===== src/rtl/inst_mem_loader_if.sv =====
// Byte-stream input and instruction-RAM write port of the instruction memory loader.
// master = loader side, slave = stream source / RAM side.
interface inst_mem_loader_if #(
  parameter int ADDR_W = 6
);
  logic [7:0]        byte_in;
  logic              byte_valid;
  logic              byte_ready;
  logic              mem_we;
  logic [ADDR_W-1:0] mem_addr;
  logic [31:0]       mem_din;

  modport master (
    input  byte_in, byte_valid,
    output byte_ready, mem_we, mem_addr, mem_din
  );

  modport slave (
    output byte_in, byte_valid,
    input  byte_ready, mem_we, mem_addr, mem_din
  );
endinterface


===== src/rtl/inst_mem_loader.sv =====
// Instruction memory loader: packs a little-endian byte stream into 32-bit words,
// writes them sequentially into the instruction RAM and holds the CPU during the load.
module inst_mem_loader #(
  parameter int ADDR_W     = 6,
  parameter int WORD_COUNT = 64
) (
  input  logic              clk,
  input  logic              rst,
  input  logic              start,
  input  logic              abort,
  inst_mem_loader_if.master bus,
  output logic              cpu_hold,
  output logic              busy,
  output logic              done,
  output logic              err,
  output logic [ADDR_W:0]   words_loaded
);

  localparam logic [ADDR_W-1:0] LAST_ADDR = ADDR_W'(WORD_COUNT - 1);
  localparam logic [ADDR_W:0]   WORD_MAX  = (ADDR_W + 1)'(WORD_COUNT);

  typedef enum logic [1:0] {
    IDLE    = 2'd0,
    COLLECT = 2'd1,
    WRITE   = 2'd2,
    DONE    = 2'd3
  } state_t;

  state_t            state_r;
  logic [ADDR_W-1:0] addr_r;
  logic [1:0]        cnt_r;
  logic [31:0]       word_r;

  // Load sequencer: state, byte assembly and all registered outputs.
  always_ff @(posedge clk or posedge rst) begin
    if (rst) begin
      state_r        <= IDLE;
      addr_r         <= '0;
      cnt_r          <= 2'd0;
      word_r         <= 32'd0;
      bus.byte_ready <= 1'b0;
      bus.mem_we     <= 1'b0;
      bus.mem_addr   <= '0;
      bus.mem_din    <= 32'd0;
      cpu_hold       <= 1'b0;
      busy           <= 1'b0;
      done           <= 1'b0;
      err            <= 1'b0;
      words_loaded   <= '0;
    end else begin
      case (state_r)
        IDLE, DONE: begin
          bus.mem_we <= 1'b0;
          // abort in the same cycle suppresses start
          if (start && !abort) begin
            state_r        <= COLLECT;
            addr_r         <= '0;
            cnt_r          <= 2'd0;
            bus.byte_ready <= 1'b1;
            cpu_hold       <= 1'b1;
            busy           <= 1'b1;
            done           <= 1'b0;
            err            <= 1'b0;
            words_loaded   <= '0;
          end else begin
            state_r <= state_r;
          end
        end

        COLLECT: begin
          bus.mem_we <= 1'b0;
          if (abort) begin
            state_r        <= IDLE;
            cnt_r          <= 2'd0;
            bus.byte_ready <= 1'b0;
            busy           <= 1'b0;
            err            <= 1'b1;
          end else if (bus.byte_valid && bus.byte_ready) begin
            word_r[8*cnt_r +: 8] <= bus.byte_in;
            cnt_r                <= cnt_r + 2'd1;
            if (cnt_r == 2'd3) begin
              // fourth byte goes straight into the write data, no extra cycle
              state_r        <= WRITE;
              bus.byte_ready <= 1'b0;
              bus.mem_we     <= 1'b1;
              bus.mem_addr   <= addr_r;
              bus.mem_din    <= {bus.byte_in, word_r[23:0]};
            end else begin
              state_r <= COLLECT;
            end
          end else begin
            state_r <= COLLECT;
          end
        end

        WRITE: begin
          bus.mem_we <= 1'b0;
          if (abort) begin
            state_r <= IDLE;
            busy    <= 1'b0;
            err     <= 1'b1;
          end else begin
            if (words_loaded < WORD_MAX) begin
              words_loaded <= words_loaded + (ADDR_W + 1)'(1);
            end else begin
              words_loaded <= words_loaded;
            end
            if (addr_r == LAST_ADDR) begin
              state_r        <= DONE;
              bus.byte_ready <= 1'b0;
              cpu_hold       <= 1'b0;
              busy           <= 1'b0;
              done           <= 1'b1;
            end else begin
              state_r        <= COLLECT;
              addr_r         <= addr_r + ADDR_W'(1);
              bus.byte_ready <= 1'b1;
            end
          end
        end

        default: begin
          state_r        <= IDLE;
          bus.byte_ready <= 1'b0;
          bus.mem_we     <= 1'b0;
          busy           <= 1'b0;
        end
      endcase
    end
  end

endmodule


===== src/flat_wrapper.sv =====
// flat-port wrapper written by rule: the top's interface ports become plain ports
module inst_mem_loader_flat 
#(
  parameter int ADDR_W     = 6,
  parameter int WORD_COUNT = 64
)
  (clk, rst, start, abort, cpu_hold, busy, done, err, words_loaded, bus_byte_in, bus_byte_valid, bus_byte_ready, bus_mem_we, bus_mem_addr, bus_mem_din);
  inst_mem_loader_if #(.ADDR_W(ADDR_W)) bus_i ();
  input  logic clk;
  input  logic rst;
  input  logic start;
  input  logic abort;
  output logic cpu_hold;
  output logic busy;
  output logic done;
  output logic err;
  output logic [ADDR_W:0] words_loaded;
  input wire logic [$bits(bus_i.byte_in)-1:0] bus_byte_in;
  input wire logic [$bits(bus_i.byte_valid)-1:0] bus_byte_valid;
  output wire logic [$bits(bus_i.byte_ready)-1:0] bus_byte_ready;
  output wire logic [$bits(bus_i.mem_we)-1:0] bus_mem_we;
  output wire logic [$bits(bus_i.mem_addr)-1:0] bus_mem_addr;
  output wire logic [$bits(bus_i.mem_din)-1:0] bus_mem_din;
  assign bus_i.byte_in = bus_byte_in;
  assign bus_i.byte_valid = bus_byte_valid;
  assign bus_byte_ready = bus_i.byte_ready;
  assign bus_mem_we = bus_i.mem_we;
  assign bus_mem_addr = bus_i.mem_addr;
  assign bus_mem_din = bus_i.mem_din;
  inst_mem_loader #(.ADDR_W(ADDR_W), .WORD_COUNT(WORD_COUNT)) u_core (.clk(clk), .rst(rst), .start(start), .abort(abort), .bus(bus_i), .cpu_hold(cpu_hold), .busy(busy), .done(done), .err(err), .words_loaded(words_loaded));
endmodule

===== config.mk =====
export PLATFORM = ihp-sg13g2
export DESIGN_NAME = inst_mem_loader_flat
export DESIGN_NICKNAME = d
export VERILOG_FILES = /design/src/rtl/inst_mem_loader_if.sv /design/src/rtl/inst_mem_loader.sv /design/src/flat_wrapper.sv
export SDC_FILE = /design/constraint.sdc
export NUM_CORES = 1
export LEC_CHECK = 0
export ABC_CLOCK_PERIOD_IN_PS = 1600
export BUFFER_PORTS_ARGS = -buffer_cell sg13g2_buf_2
export CORE_MARGIN = 25
export CORE_UTILIZATION = 50
export CTS_CLUSTER_DIAMETER = 200
export DETAILED_ROUTE_END_ITERATION = 10
export PLACE_DENSITY = 0.79
export SETUP_SLACK_MARGIN = 0.2
export SYNTH_ARGS = -nofsm -noshare
export SYNTH_HDL_FRONTEND = slang
export SYNTH_SLANG_ARGS = --single-unit

===== constraint.sdc =====
create_clock -name clk -period 1.6 [get_ports clk]
set_input_delay 0.08 -clock clk [delete_from_list [all_inputs] [get_ports clk]]
set_output_delay 0.08 -clock clk [all_outputs]
set_load 0.05 [all_outputs]

==> impl_summary.md, run 1 <==
Status
The run finished, with violations left. The final reports fail on max-fanout violations.

Clock tree
The CTS sink count is 85. Post-CTS repair changed the size of 0 cells. The clock reaches the later pin of the worst-skew pair after 340 ps. TritonCTS built the clock tree. In this run, CTS created clock tree buffers numbering 17. After clock tree synthesis, the clock-pin slew on the worst setup and hold paths is around 30 ps.

In this run the number of H-tree levels came out at 4. In this run the deepest clock path goes through 2 buffers. The clock tree root buffer cell is buf_4.

Route
The per-cell routed wire length is 28.14 microns. The final routed wirelength across all metal layers is 11,370 microns. The number of routed nets with antenna violations is 0. The number of search-and-repair iterations in the first detailed-routing pass is 4.

Across all layers, the routed design uses between 2,000 and 2,500 vias. The DRC violation count after routing is 0. The routed via count divided by cell count is 6.037. The detailed router's first-iteration violation count is approximately 140.

Power and ir drop
For this design the static power due to leakage is around 380 nW. The sequential fraction of design power is 66.7%. The maximum VDD drop is just over 7 mV. The post-route total power is between 4 and 5 mW.

In this run the power spent charging and discharging nets is about 0.8 mW. The design internal power is 4.137 mW. The share of total power consumed by net switching is 16.15%. The fraction of power consumed by combinational cells is under 10%. Power spread over the standard cell area amounts to around 620 nW/um^2. In this run, the clock network consumes around a quarter of the power.

Synth
Counting instances in the post-synthesis netlist gives the leading cell types as dfrbpq_1 (85), mux2_1 (63), o21ai_1 (16). The largest area contributor in the netlist is dfrbpq_1. The mean instance size in the synthesized netlist is between 20 and 25 sq um. Summing the areas of all compound-gate instances in the mapped netlist gives around 5.5% of the synthesized area. The net count after synthesis is between 200 and 300.

The total of flip-flops plus latches after synthesis is 85. The fraction of synthesized cell area in xor and xnor cells is less than 1%. After synthesis the cells add up to 6704 sq um. Synthesis handed over a netlist of between 200 and 300 instances. The most common cell in the netlist is dfrbpq_1. By area the synthesized netlist is led by dfrbpq_1 (62%), mux2_1 (17%), o21ai_1 (2.2%), buf_8 (1.8%), a21oi_1 (1.2%).

The share of synthesized area in the top cell type comes to between 60% and 70%. After synthesis, the largest family of logic cells by area is multiplexers. Summing the areas of all and, or, nand and nor instances in the mapped netlist gives between 10% and 20% of the synthesized area. The count of different cell masters after synthesis is 33.

Of the post-synthesis cell area, the part taken by muxes is ~17%. The number of warnings printed during yosys synthesis is 1. The fraction of the yosys area taken by sequential cells is between 60% and 70%. The most frequently used flop master after synthesis is dfrbpq_1.

Finish
Counting the fill cells in the layout gives ~620. The final cell area excluding filler cells is ~7900 sq um. 0 antenna diodes ended up in the layout. The synthesis-to-layout area growth is 17.92%. In the final layout, the share of cells above drive strength 1 is approximately 23%.

The final layout contains between 400 and 500 nets. Measured on the finished design, the core utilization comes to between 60 and 70%.

STA
The final count of pins violating max slew is 0. At the pin with the least slew margin, the transition time is ~300 ps. Setup violations remaining at the end of the flow were counted as 0. The setup total negative slack is 0 ps.

Timing would allow up to 0.7571 GHz. The max-fanout violation count came to 1. The smallest clock period supported by the final layout is computed as ~1300 ps.

The final hold violation count is 0. The post-route fraction of the period consumed by the critical path is approximately 83%. Setup repair after global routing left no endpoint under its margin. The worst path setup slack after routing is between 200 and 300 ps.

Between clock sinks in the finished design, the worst skew comes to ~5 ps. The remaining max-slew budget at the tightest pin is 88.04%.

Critical path
The critical-path maximum fanout is 8. The worst setup path is launched from a flop. The register-to-register setup slack is 280 ps. The category of the critical setup timing path is flop to flop. For the worst setup path, the data required time is approximately 1800 ps. The nature of the critical path endpoint is a flop. The data arrival time of the critical path is between 1500 and 2000 ps.

Global routing
The first global-routing pass estimated ~18,000 microns of wire. In the global route stage, overall resource usage came out at roughly 5.7%. Entering global routing, the biggest net connects 17 pins. The number of antenna violations at the first check in global routing came to 0. The residual overflow from global routing is 0. The via count of the first global-routing pass is between 2,000 and 3,000.

Floorplan
The overall die area is approximately 27,000 sq um. The width of the die is about 170 microns. The number of tap cells inserted is 0. The vertical extent of the die is approximately 170 microns.

After floorplanning, the core was sized to cover about 13,000 sq um. The count of pins on the block boundary is 64. For this configuration, the core starts out at a cell density of between 50% and 60%. The floorplan has 30 rows.

Run
The tool flagged a number of max-cap violations equal to 0.

Min path
The classification of the worst-slack hold path is input port to flop.

Placement
The half-perimeter wire length after detailed placement is approximately 8500 microns. The placement-stage cell area is around 7300 sq um. Routability-driven placement finished with a final weighted congestion of 0.5009. Input and output buffers added on the ports amount to 63.

Before CTS, the worst setup slack after placement is 255.1 ps.
## state kept, by name (all words and copies together), names as in the netlist, 2 cells and up
signal	count
u_core.addr_r	6
u_core.bus.mem_addr	6
u_core.bus.mem_din	32
u_core.cnt_r	2
u_core.state_r	2
u_core.word_r	24
u_core.words_loaded	7
## worst paths after layout
| path | endpoint | startpoint | cells past startpoint |
|---|---|---|---|
| setup / recovery | u_core.bus.byte_ready$_DFFE_PP0P_ | u_core.state_r[0]$_DFFE_PP0P_ | 5 |
| hold / removal | u_core.cnt_r[0]$_DFFE_PP0P_ | abort | 3 |
| setup reg to reg | u_core.bus.byte_ready$_DFFE_PP0P_ | u_core.state_r[0]$_DFFE_PP0P_ | 5 |
| hold reg to reg | u_core.cpu_hold$_DFFE_PP0P_ | u_core.cpu_hold$_DFFE_PP0P_ | 2 |
| max in group asynchronous | u_core.words_loaded[2]$_DFFE_PP0P_ | rst | 5 |
| min in group asynchronous | u_core.word_r[14]$_DFFE_PP0P_ | rst | 3 |
## cells in the final DEF (no fill, tap or decap), types with 6 or more instances in the layout
cell	n
dfrbpq_1	85
buf_2	68
mux2_1	63
buf_1	25
inv_1	22
o21ai_1	16
buf_8	16
nand2_1	10
a21oi_1	9
nor2_1	9
dlygate4sd3_1	9
nand3_1	8
nand2b_1	7
and2_1	6
a22oi_1	6
## cells by family (layout without fill, tap and decap cells)
logic type / Yosys count / in the layout
AOI/OAI and AO/OA: 37 / 37
DFF: 85 / 85
buffers and inverters: 22 / 142
and+or+nand+nor: 76 / 76
xor gates and xnor gates: 1 / 1
muxes: 63 / 63
## repair_timing
item | CTS | global route
hold buffers | 9 | 0
setup endpoints to repair | 0 | 33
endpoints found under the hold margin | 35 | 0
setup buffers | 0 | 3
## stage by stage
stage          instances  hold slack, ps
3_5_place_dp         364           290.8
2_1_floorplan        284           209.1
5_1_grt              404           32.75
3_3_place_gp         364           287.3
4_1_cts              401           35.95
6_report             404           52.46
## final cells by class
class                   count  area (sq um)  area share (%)
clock buffers              17         391.9           4.958
clock inverters            11         59.88          0.7574
inverters                  12         67.13          0.8492
multi-input cells         177          2277           28.80
flip-flops and latches     85          4164           52.67
repair buffers            102         945.3           11.96
## critical path, cell delays in order (launching register included)
cell and delay, ps:
dfrbpq_1 220, buf_1 160, nor2b_1 160, a22oi_1 210
o21ai_1 310, or2_1 150
## layer usage
metal	GRT usage, %	wire [microns]	vias up
Metal5	0	0	-
Metal4	0	39	0
Metal3	9.326	5281	14
Metal2	14.06	6047	1113
Metal1	-	-	1312
## power by group through the flow
| stage | registers (mW) | clock network [mW] | logic, mW |
|---|---|---|---|
| finish | 3.29 | 1.31 | 0.331 |
| global placement | 3.31 | 0 | 0.308 |
| detailed placement | 3.32 | 0 | 0.317 |
| floorplan | 3.34 | 0 | 0.193 |
| CTS | 3.29 | 1.34 | 0.333 |
| global route | 3.31 | 1.43 | 0.363 |
(Power assumes the default switching activity.)
==> run 2, diff against run 1 <==
- ABC_AREA: default -> 1
- ABC_CLOCK_PERIOD_IN_PS: 1600 -> 1120
- clock period: 1.6 -> 1.12 ns (I/O delays scaled with it)
==> run 2 against run 1 <==
Effect of this change:
- the run ends with max-fanout violations, negative setup slack unresolved
- combinational power rose to 5.2 times the previous value
- critical path depth rose by 2
- clock power rose by 51%
- via count rose by 28%
- cell area rose by 13%
- clock-buffer cell count rose by 4
- critical endpoint is now u_core.words_loaded[3]$_DFFE_PP0P_
- largest cell class unchanged
==> impl_summary.md, run 2 <==
Critical path
The critical path's most frequent cell is nor2_2. The endpoint of the most critical register-to-register path is u_core.words_loaded[3]$_DFFE_PP0P_. Traced cell by cell, the critical path runs through buf_1, nand2_2, nor2_2, nor2_2, nor3_2, a21oi_1, nor2_1. The register-to-register setup slack is -40 ps (-320 ps). The data arrival time of the critical path was 1370 ps (-170 ps). The number of cells on the worst reg-to-reg path is 7 (+2).

The delay of the slowest critical-path stage is 230 ps (-80 ps). The slowest stage of the critical path belongs to the cell nor3_2. The source of the worst register-to-register timing path is u_core.state_r[1]$_DFFE_PP0P_. The critical-path maximum fanout came to 5 (-3). The nature of the critical path endpoint is a flop. The most critical setup path has its startpoint at u_core.state_r[1]$_DFFE_PP0P_.

The required time reported for the critical path endpoint is 1330 ps (-490 ps). The critical path ends at u_core.words_loaded[3]$_DFFE_PP0P_. The nature of the critical path startpoint is a flop. By startpoint and endpoint, the worst setup path is classified as flop to flop.

STA
The post-route fraction of the period consumed by the critical path is 103.5% (+21 points). The peak clock frequency supported by timing is 0.8629 GHz (+14%). The worst-case clock skew is 4.930 ps (-0.1635 ps). The transition time at the pin with the least slew margin is 243.7 ps (-56.08 ps). The worst-case hold slack is 9.434 ps (-43.02 ps).

The final count of pins violating max slew is 0 (unchanged). The worst path setup slack after routing came to -38.89 ps (-318.0 ps). The count of endpoints failing setup in the final report is 3 (+3). The remaining max-slew budget at the tightest pin came to 90.28% (+2.2 points).

The post-route minimum period is 1159 ps (-162.0 ps). Setup repair after global routing could not meet its margin everywhere. The final hold violation count was 0 (unchanged).

The max-fanout violation count is 1 (unchanged).

Floorplan
The count of pins on the block boundary came to 64 (unchanged). The overall die area is 27,050 sq um (-1.6%). The vertical extent of the die is 164.5 microns (-0.80%). The core box area is 12,470 sq um (-4.5%). The number of tap cells inserted is 0 (unchanged). The site row count is 29 (-3.3%).

The width of the die is 164.5 microns (-0.80%). The starting density of the core came to 52.54% (+1.2 points).

Finish
The final net count is 511 (+25%). The number of diodes was 0 (unchanged). The fraction of layout cells with a size suffix above 1 came to 38.16% (+15 points). The flip-flop count of the largest register, all copies and words added came to 32 (unchanged). The end-of-flow core utilization came to 71.37% (+11 points). The most common library cell in the layout ignoring fill and taps is dfrbpq_1. The library cells used most frequently in the layout, excluding fill and tap cells, are dfrbpq_1 (77), buf_2 (76), buf_1 (48). The synthesis-to-layout area growth is 35.83%. The largest registers in the layout are u_core.bus.mem_din x32, u_core.word_r x24, u_core.words_loaded x7. The number of non-filler instances in the completed layout came to 511 (+26%). More flip-flops sit in one register than any other, and that register is u_core.bus.mem_din.

Global routing
The Metal2 demand-to-capacity share in global routing is 18.70% (+4.6 points). The maximum number of pins on one net before global-route repair was 17 (unchanged). In this run the most used layer during global routing was Metal2. The via count of the first global-routing pass is 3,043 (+16%). The residual overflow from global routing was 0 (unchanged).

The first-pass GRT wire length is 20,890 microns (+16%). The Metal4 capacity usage during global routing is 0.08490% (+0.085 points). The Metal3 routing resource usage after global routing is 10.44% (+1.1 points). The number of antenna violations at the first check in global routing is 0 (unchanged). The global routing usage summed across all routing layers is 7.071% (+1.4 points).

Clock tree
The TritonCTS buffer count is 17 (unchanged). The clock transition at the register clock pins on the worst setup and hold paths after CTS is 40 ps (about the same). The CTS sink count is 85 (unchanged). The number of buffers on the longest clock path is 2 (unchanged). The clock tree root buffer cell is buf_4. The H-tree depth reported by CTS was 4 (unchanged). TritonCTS built the clock tree. The clock network latency to the later pin of the worst-skew pair is 340 ps (about the same).

Status
The flow ran to the end, but the final reports show violations. The final reports fail on max-fanout violations, negative setup slack.

Synth
The number of warnings printed during yosys synthesis is 1 (unchanged). The mean instance size in the synthesized netlist was 19.27 sq um (-18%). The share of the synthesized area in compound gates (AO/OA/AOI/OAI) came to 7.449% (+1.9 points). The count of different cell masters after synthesis is 25 (-24%). The fraction of synthesized cell area in xor and xnor cells is 0% (-0.22 points). Among all flip-flop cells after synthesis, the most frequent one is dfrbpq_1. The net count after synthesis is 353 (+19%). The total of flip-flops plus latches after synthesis is 85 (unchanged).

The post-synthesis mux area share is 6.923% (-10 points). The top cell type's share of synthesized area is 63.56% (+1.4 points). The most common cell in the netlist is dfrbpq_1. The fraction of the yosys area taken by sequential cells was 63.56% (+1.4 points). The commonest cells after synthesis are dfrbpq_1 (85), nand2_1 (72), o21ai_1 (42). The post-synthesis instance total came to 340 (+20%). The area fraction in and, or, nand and nor cells after synthesis is 16.70% (+5.5 points). By area, the combinational part of the netlist is dominated by simple AND/OR/NAND/NOR gates. The post-synth design cell area came to 6552 sq um (-2.3%). By area the synthesized netlist is led by dfrbpq_1 (64%), nand2_1 (8.0%), mux2_1 (6.9%), o21ai_1 (5.8%), inv_1 (2.4%).

The largest area contributor in the netlist is dfrbpq_1.

Power and ir drop
The power density of the placed cells came to 983.0 nW/um^2 (+57%). The static leakage came to 300.6 nW (-21%). The maximum VDD drop was 19.72 mV (+180%).

The post-route total power is 8.749 mW (+77%).

Placement
The half-perimeter wire length after detailed placement is 9195 microns (+8.1%). The count of input and output buffers was 63 (unchanged). The routability congestion estimate is 0.5395 (+7.7%). The post-place setup slack came to 38.66 ps (-216.5 ps). The total placed cells including tap cells is 431 (+18%).

Route
The number of search-and-repair iterations in the first detailed-routing pass is 4 (unchanged). The routed via count divided by cell count is 6.110 (+1.2%). The total number of vias is 3,122 (+28%). The DRC violation count after routing is 0 (unchanged). The final routed wirelength across all metal layers was 14,840 microns (+31%). The per-cell routed wire length is 29.04 microns (+3.2%). The number of routed nets with antenna violations is 0 (unchanged).

The detailed router's first-iteration violation count is 285 (+110%).

Run
The reported max-cap violation count came to 0 (unchanged).

Min path
The tightest min-delay check is of the input port to flop type.
## run 2: final cells by class
type                    instances  area, sq um
flip-flops and latches         85         4179
fillers                       524         3571
multi-input cells             211         2215
repair buffers                152         1822
clock buffers                  21        420.9
inverters                      31        203.2
clock inverters                11        59.88
## run 2: report_power, final
group,internal [mW],total (mW),switching [mW]
sequential,4.82,5.06,0.245
clock,1.15,1.98,0.830
combinational,0.649,1.71,1.06
## run 2: critical path: cells and delay by family (launching register included)
kind,cells,cell delay (ps)
and+or+nand+nor,5,610
buffers and inverters,1,90
DFF,1,210
AOI/OAI and AO/OA,1,130
## run 2: layer usage
| metal | part of all wire, % | routed length [microns] | vias to the layer above |
|---|---|---|---|
| Metal1 | - | - | 1526 |
| Metal2 | 53 | 7842 | 1460 |
| Metal3 | 40 | 5915 | 132 |
| Metal4 | 7.2 | 1064 | 4 |
| Metal5 | 0.11 | 17 | - |
## run 2: kinds of logic after synthesis
group,count (synthesis)
AO/OA/AOI/OAI,53
buffers and inverters,44
flip-flops,85
multiplexers,25
AND/OR/NAND/NOR,133
## run 2: what timing repair did
item                                    CTS  global route
endpoints found under the setup margin   79            85
hold buffers                              6             2
resized for setup                        60            53
setup buffers                            29            11
hold endpoints to repair                 21             3
pin swaps                                20            20
## run 2: worst min path at each step
stage	start	end	slack (ps)	cells past startpoint
after CTS	bus_byte_in[7]	u_core.bus.mem_din[31]$_DFFE_PP0P_	-20	3
after detailed placement	u_core.err$_DFFE_PP0P_	u_core.err$_DFFE_PP0P_	270	2
final	bus_byte_in[6]	u_core.word_r[22]$_DFFE_PP0P_	9	3
after global placement	u_core.err$_DFFE_PP0P_	u_core.err$_DFFE_PP0P_	270	2
after floorplan	abort	u_core.err$_DFFE_PP0P_	180	2
after global routing	bus_byte_in[5]	u_core.word_r[21]$_DFFE_PP0P_	5	3
## run 2: per-stage QoR
stage	setup TNS [ps]	instance area, sq um
finish	-47.62	8900
global route	-1310	8900
CTS	0	8526
detailed placement	0	7307
global placement	0	7307
floorplan	0	6599
==> run 3, diff against run 2 <==
- CORE_UTILIZATION: 50 -> 45
- PLACE_DENSITY: 0.79 -> 0.73
==> run 3 against run 2 <==
Effect of this change:
- flip-flop and latch count stayed put
- the flow finishes with violations (max-fanout violations)
- largest power group unchanged
- highest routed layer is now Metal4
- hold slack better by 4.8 ps
- sequential share of layout area is 2.0 points higher
- combinational power hardly changed
- largest cell class unchanged
- register-to-register slack better by 60 ps
- maximum frequency is 5.9% higher
- worst setup slack better by 64 ps
==> impl_summary.md, run 3 (synthesis results as in run 2) <==
Power and ir drop
The power density of the placed cells is 1021 nW/um^2 (+3.9%). The maximum VDD drop is 12.70 mV (-36%). The post-route total power is 8.725 mW (-0.28%).

The static leakage is 408.5 nW (+36%).

Floorplan
The count of pins on the block boundary is 64 (unchanged). The starting density of the core came to 46.59% (-5.9 points). The overall die area was 29,120 sq um (+7.7%). The vertical extent of the die is 170.7 microns (+3.8%). The width of the die is 170.7 microns (+3.8%). The number of tap cells inserted is 0 (unchanged). The core box area is 14,060 sq um (+13%).

The site row count was 31 (+6.9%).

Finish
From synthesis to final layout, the design area changed by 30.41%. The number of diodes is 0 (unchanged). The number of filler instances in the final layout is 687 (+31%). The register with the most flip-flops in the final layout is u_core.bus.mem_din. In the final layout, the registers with the most flip-flops are u_core.bus.mem_din x32, u_core.word_r x24, u_core.words_loaded x7.

Leaving out fill and tap cells, the most frequent cell in the layout is buf_2. The end-of-flow core utilization is 60.76% (-11 points). The flip-flop count of the largest register, all copies and words added is 32 (unchanged). The storage element area is 4179 sq um (unchanged). In the layout the commonest cells are buf_2 (87), dfrbpq_1 (77), buf_1 (56). The final cell area excluding filler cells is 8544 sq um (-4.0%). The number of non-filler instances in the completed layout is 519 (+1.6%). The area used by multi-input combinational logic was 2148 sq um (-3.0%). The fraction of layout cells with a size suffix above 1 is 33.33% (-4.8 points).

The final net count is 519 (+1.6%).

Min path
The worst hold path terminates at u_core.word_r[20]$_DFFE_PP0P_. The tightest min-delay check is of the input port to flop type. The startpoint identified for the worst hold timing path is bus_byte_in[4]. The cell depth of the worst hold path was 3 (unchanged).

Clock tree
The clock transition at the register clock pins on the worst setup and hold paths after CTS is 40 ps (about the same). The CTS sink count was 85 (unchanged). The clock network latency to the later pin of the worst-skew pair is 340 ps (about the same). TritonCTS built the clock tree.

The H-tree depth reported by CTS is 4 (unchanged). The TritonCTS buffer count was 17 (unchanged). The number of buffers on the longest clock path is 2 (unchanged). The clock tree root buffer cell is buf_4.

STA
The peak clock frequency supported by timing is 0.9137 GHz (+5.9%). The final hold violation count is 0 (unchanged). The post-route minimum period is 1094 ps (-64.40 ps). The setup total negative slack is 0 ps (+47.62 ps). The max-fanout violation count was 1 (unchanged). The remaining max-slew budget at the tightest pin came to 92.27% (+2.0 points). The worst-case hold slack was 14.22 ps (+4.782 ps). Setup repair after global routing could not meet its margin everywhere. The final count of pins violating max slew is 0 (unchanged). The post-route fraction of the period consumed by the critical path was 97.72% (-5.7 points). The transition time at the pin with the least slew margin is 193.8 ps (-49.91 ps). The worst path setup slack after routing is 25.51 ps (+64.40 ps). The count of endpoints failing setup in the final report is 0 (-3). The worst-case clock skew is 6.897 ps (+1.968 ps).

Placement
The routability congestion estimate came to 0.5161 (-4.3%). The post-place setup slack is 43.35 ps (+4.691 ps). The placement-stage cell area is 7317 sq um (+0.15%). The count of input and output buffers is 63 (unchanged). The half-perimeter wire length after detailed placement is 9359 microns (+1.8%).

The total placed cells including tap cells is 432 (+0.23%).

Route
The routed via count divided by cell count was 5.784 (-5.3%). The number of routed nets with antenna violations came to 0 (unchanged). The length of routed Metal3 wiring is 5669 microns (-4.2%).

The DRC violation count after routing is 0 (unchanged). The number of search-and-repair iterations in the first detailed-routing pass is 4 (unchanged). The final routed wirelength across all metal layers was 13,430 microns (-9.5%). The detailed router's first-iteration violation count was 167 (-41%). The length of routed wiring on Metal2 is 7186 microns (-8.4%). The per-cell routed wire length was 25.88 microns (-11%). The total number of vias is 3,002 (-3.8%).

The routed length on Metal4 was 574 microns (-46%).

Global routing
The via count of the first global-routing pass is 2,980 (-2.1%). The global routing usage summed across all routing layers is 6.057% (-1.0 points). The maximum number of pins on one net before global-route repair is 17 (unchanged).

The number of antenna violations at the first check in global routing is 0 (unchanged). The residual overflow from global routing is 0 (unchanged). The first-pass GRT wire length is 19,840 microns (-5.0%).

Run
The reported max-cap violation count is 0 (unchanged).

Status
The checks that failed: max-fanout violations. The flow ran to the end, but the final reports show violations.

Critical path
The register-to-register setup slack is 30 ps (+60 ps). The endpoint of the most critical register-to-register path is u_core.bus.byte_ready$_DFFE_PP0P_. The critical path in this run is classified as flop to flop.

The critical-path maximum fanout was 2 (-3). The required time reported for the critical path endpoint is 1340 ps (about the same). The critical path launch point is u_core.state_r[1]$_DFFE_PP0P_. In this run the critical register-to-register path is launched from u_core.state_r[1]$_DFFE_PP0P_.

The number of cells on the worst reg-to-reg path is 10 (+3). The nature of the critical path startpoint is a flop. The nature of the critical path endpoint is a flop. The data arrival time of the critical path came to 1310 ps (-60 ps).
run 3: worst max-delay path by stage:
stage                     slack, ps                                 to
after global placement           90       u_core.word_r[5]$_DFFE_PP0P_
final                            30  u_core.bus.byte_ready$_DFFE_PP0P_
after detailed placement         40       u_core.word_r[4]$_DFFE_PP0P_
after global routing            -20       u_core.word_r[4]$_DFFE_PP0P_
after CTS                        70       u_core.word_r[4]$_DFFE_PP0P_
after floorplan                 170            u_core.done$_DFFE_PP0P_
run 3: where the power goes:
group | internal, mW | total (mW) | switching, mW
sequential | 4.82 | 5.03 | 0.210
clock | 1.15 | 1.96 | 0.815
combinational | 0.703 | 1.74 | 1.03
total | 6.67 | 8.72 | 2.06
run 3: cell type report:
cell class                 count  area share [%]
timing repair buffer         160           18.05
multi-input combinational    211           25.14
clock inverter                11          0.7008
clock buffer                  21           4.927
sequential                    85           48.91
inverter                      31           2.272
run 3: worst max-delay path, cell delays in order, from the launching register on:
cell	delay, ps
dfrbpq_2	200
buf_1	70
buf_2	70
nand2_2	80
nor2_2	90
nor2_2	70
buf_1	70
buf_1	70
buf_1	70
o21ai_1	120
nand2_1	60
run 3: timing repair:
item	CTS	global route
gates resized for setup	26	34
setup buffers	31	15
hold buffers	9	0
endpoints found under the setup margin	79	84
hold endpoints to repair	25	0
pin swaps	13	18
run 3: layer usage:
metal,vias to the layer above,global-route usage (%),part of all wire (%)
Metal4,0,0.09349,4.3
Metal5,-,0,0
Metal2,1381,15.32,54
Metal1,1529,-,-
Metal3,92,9.479,42
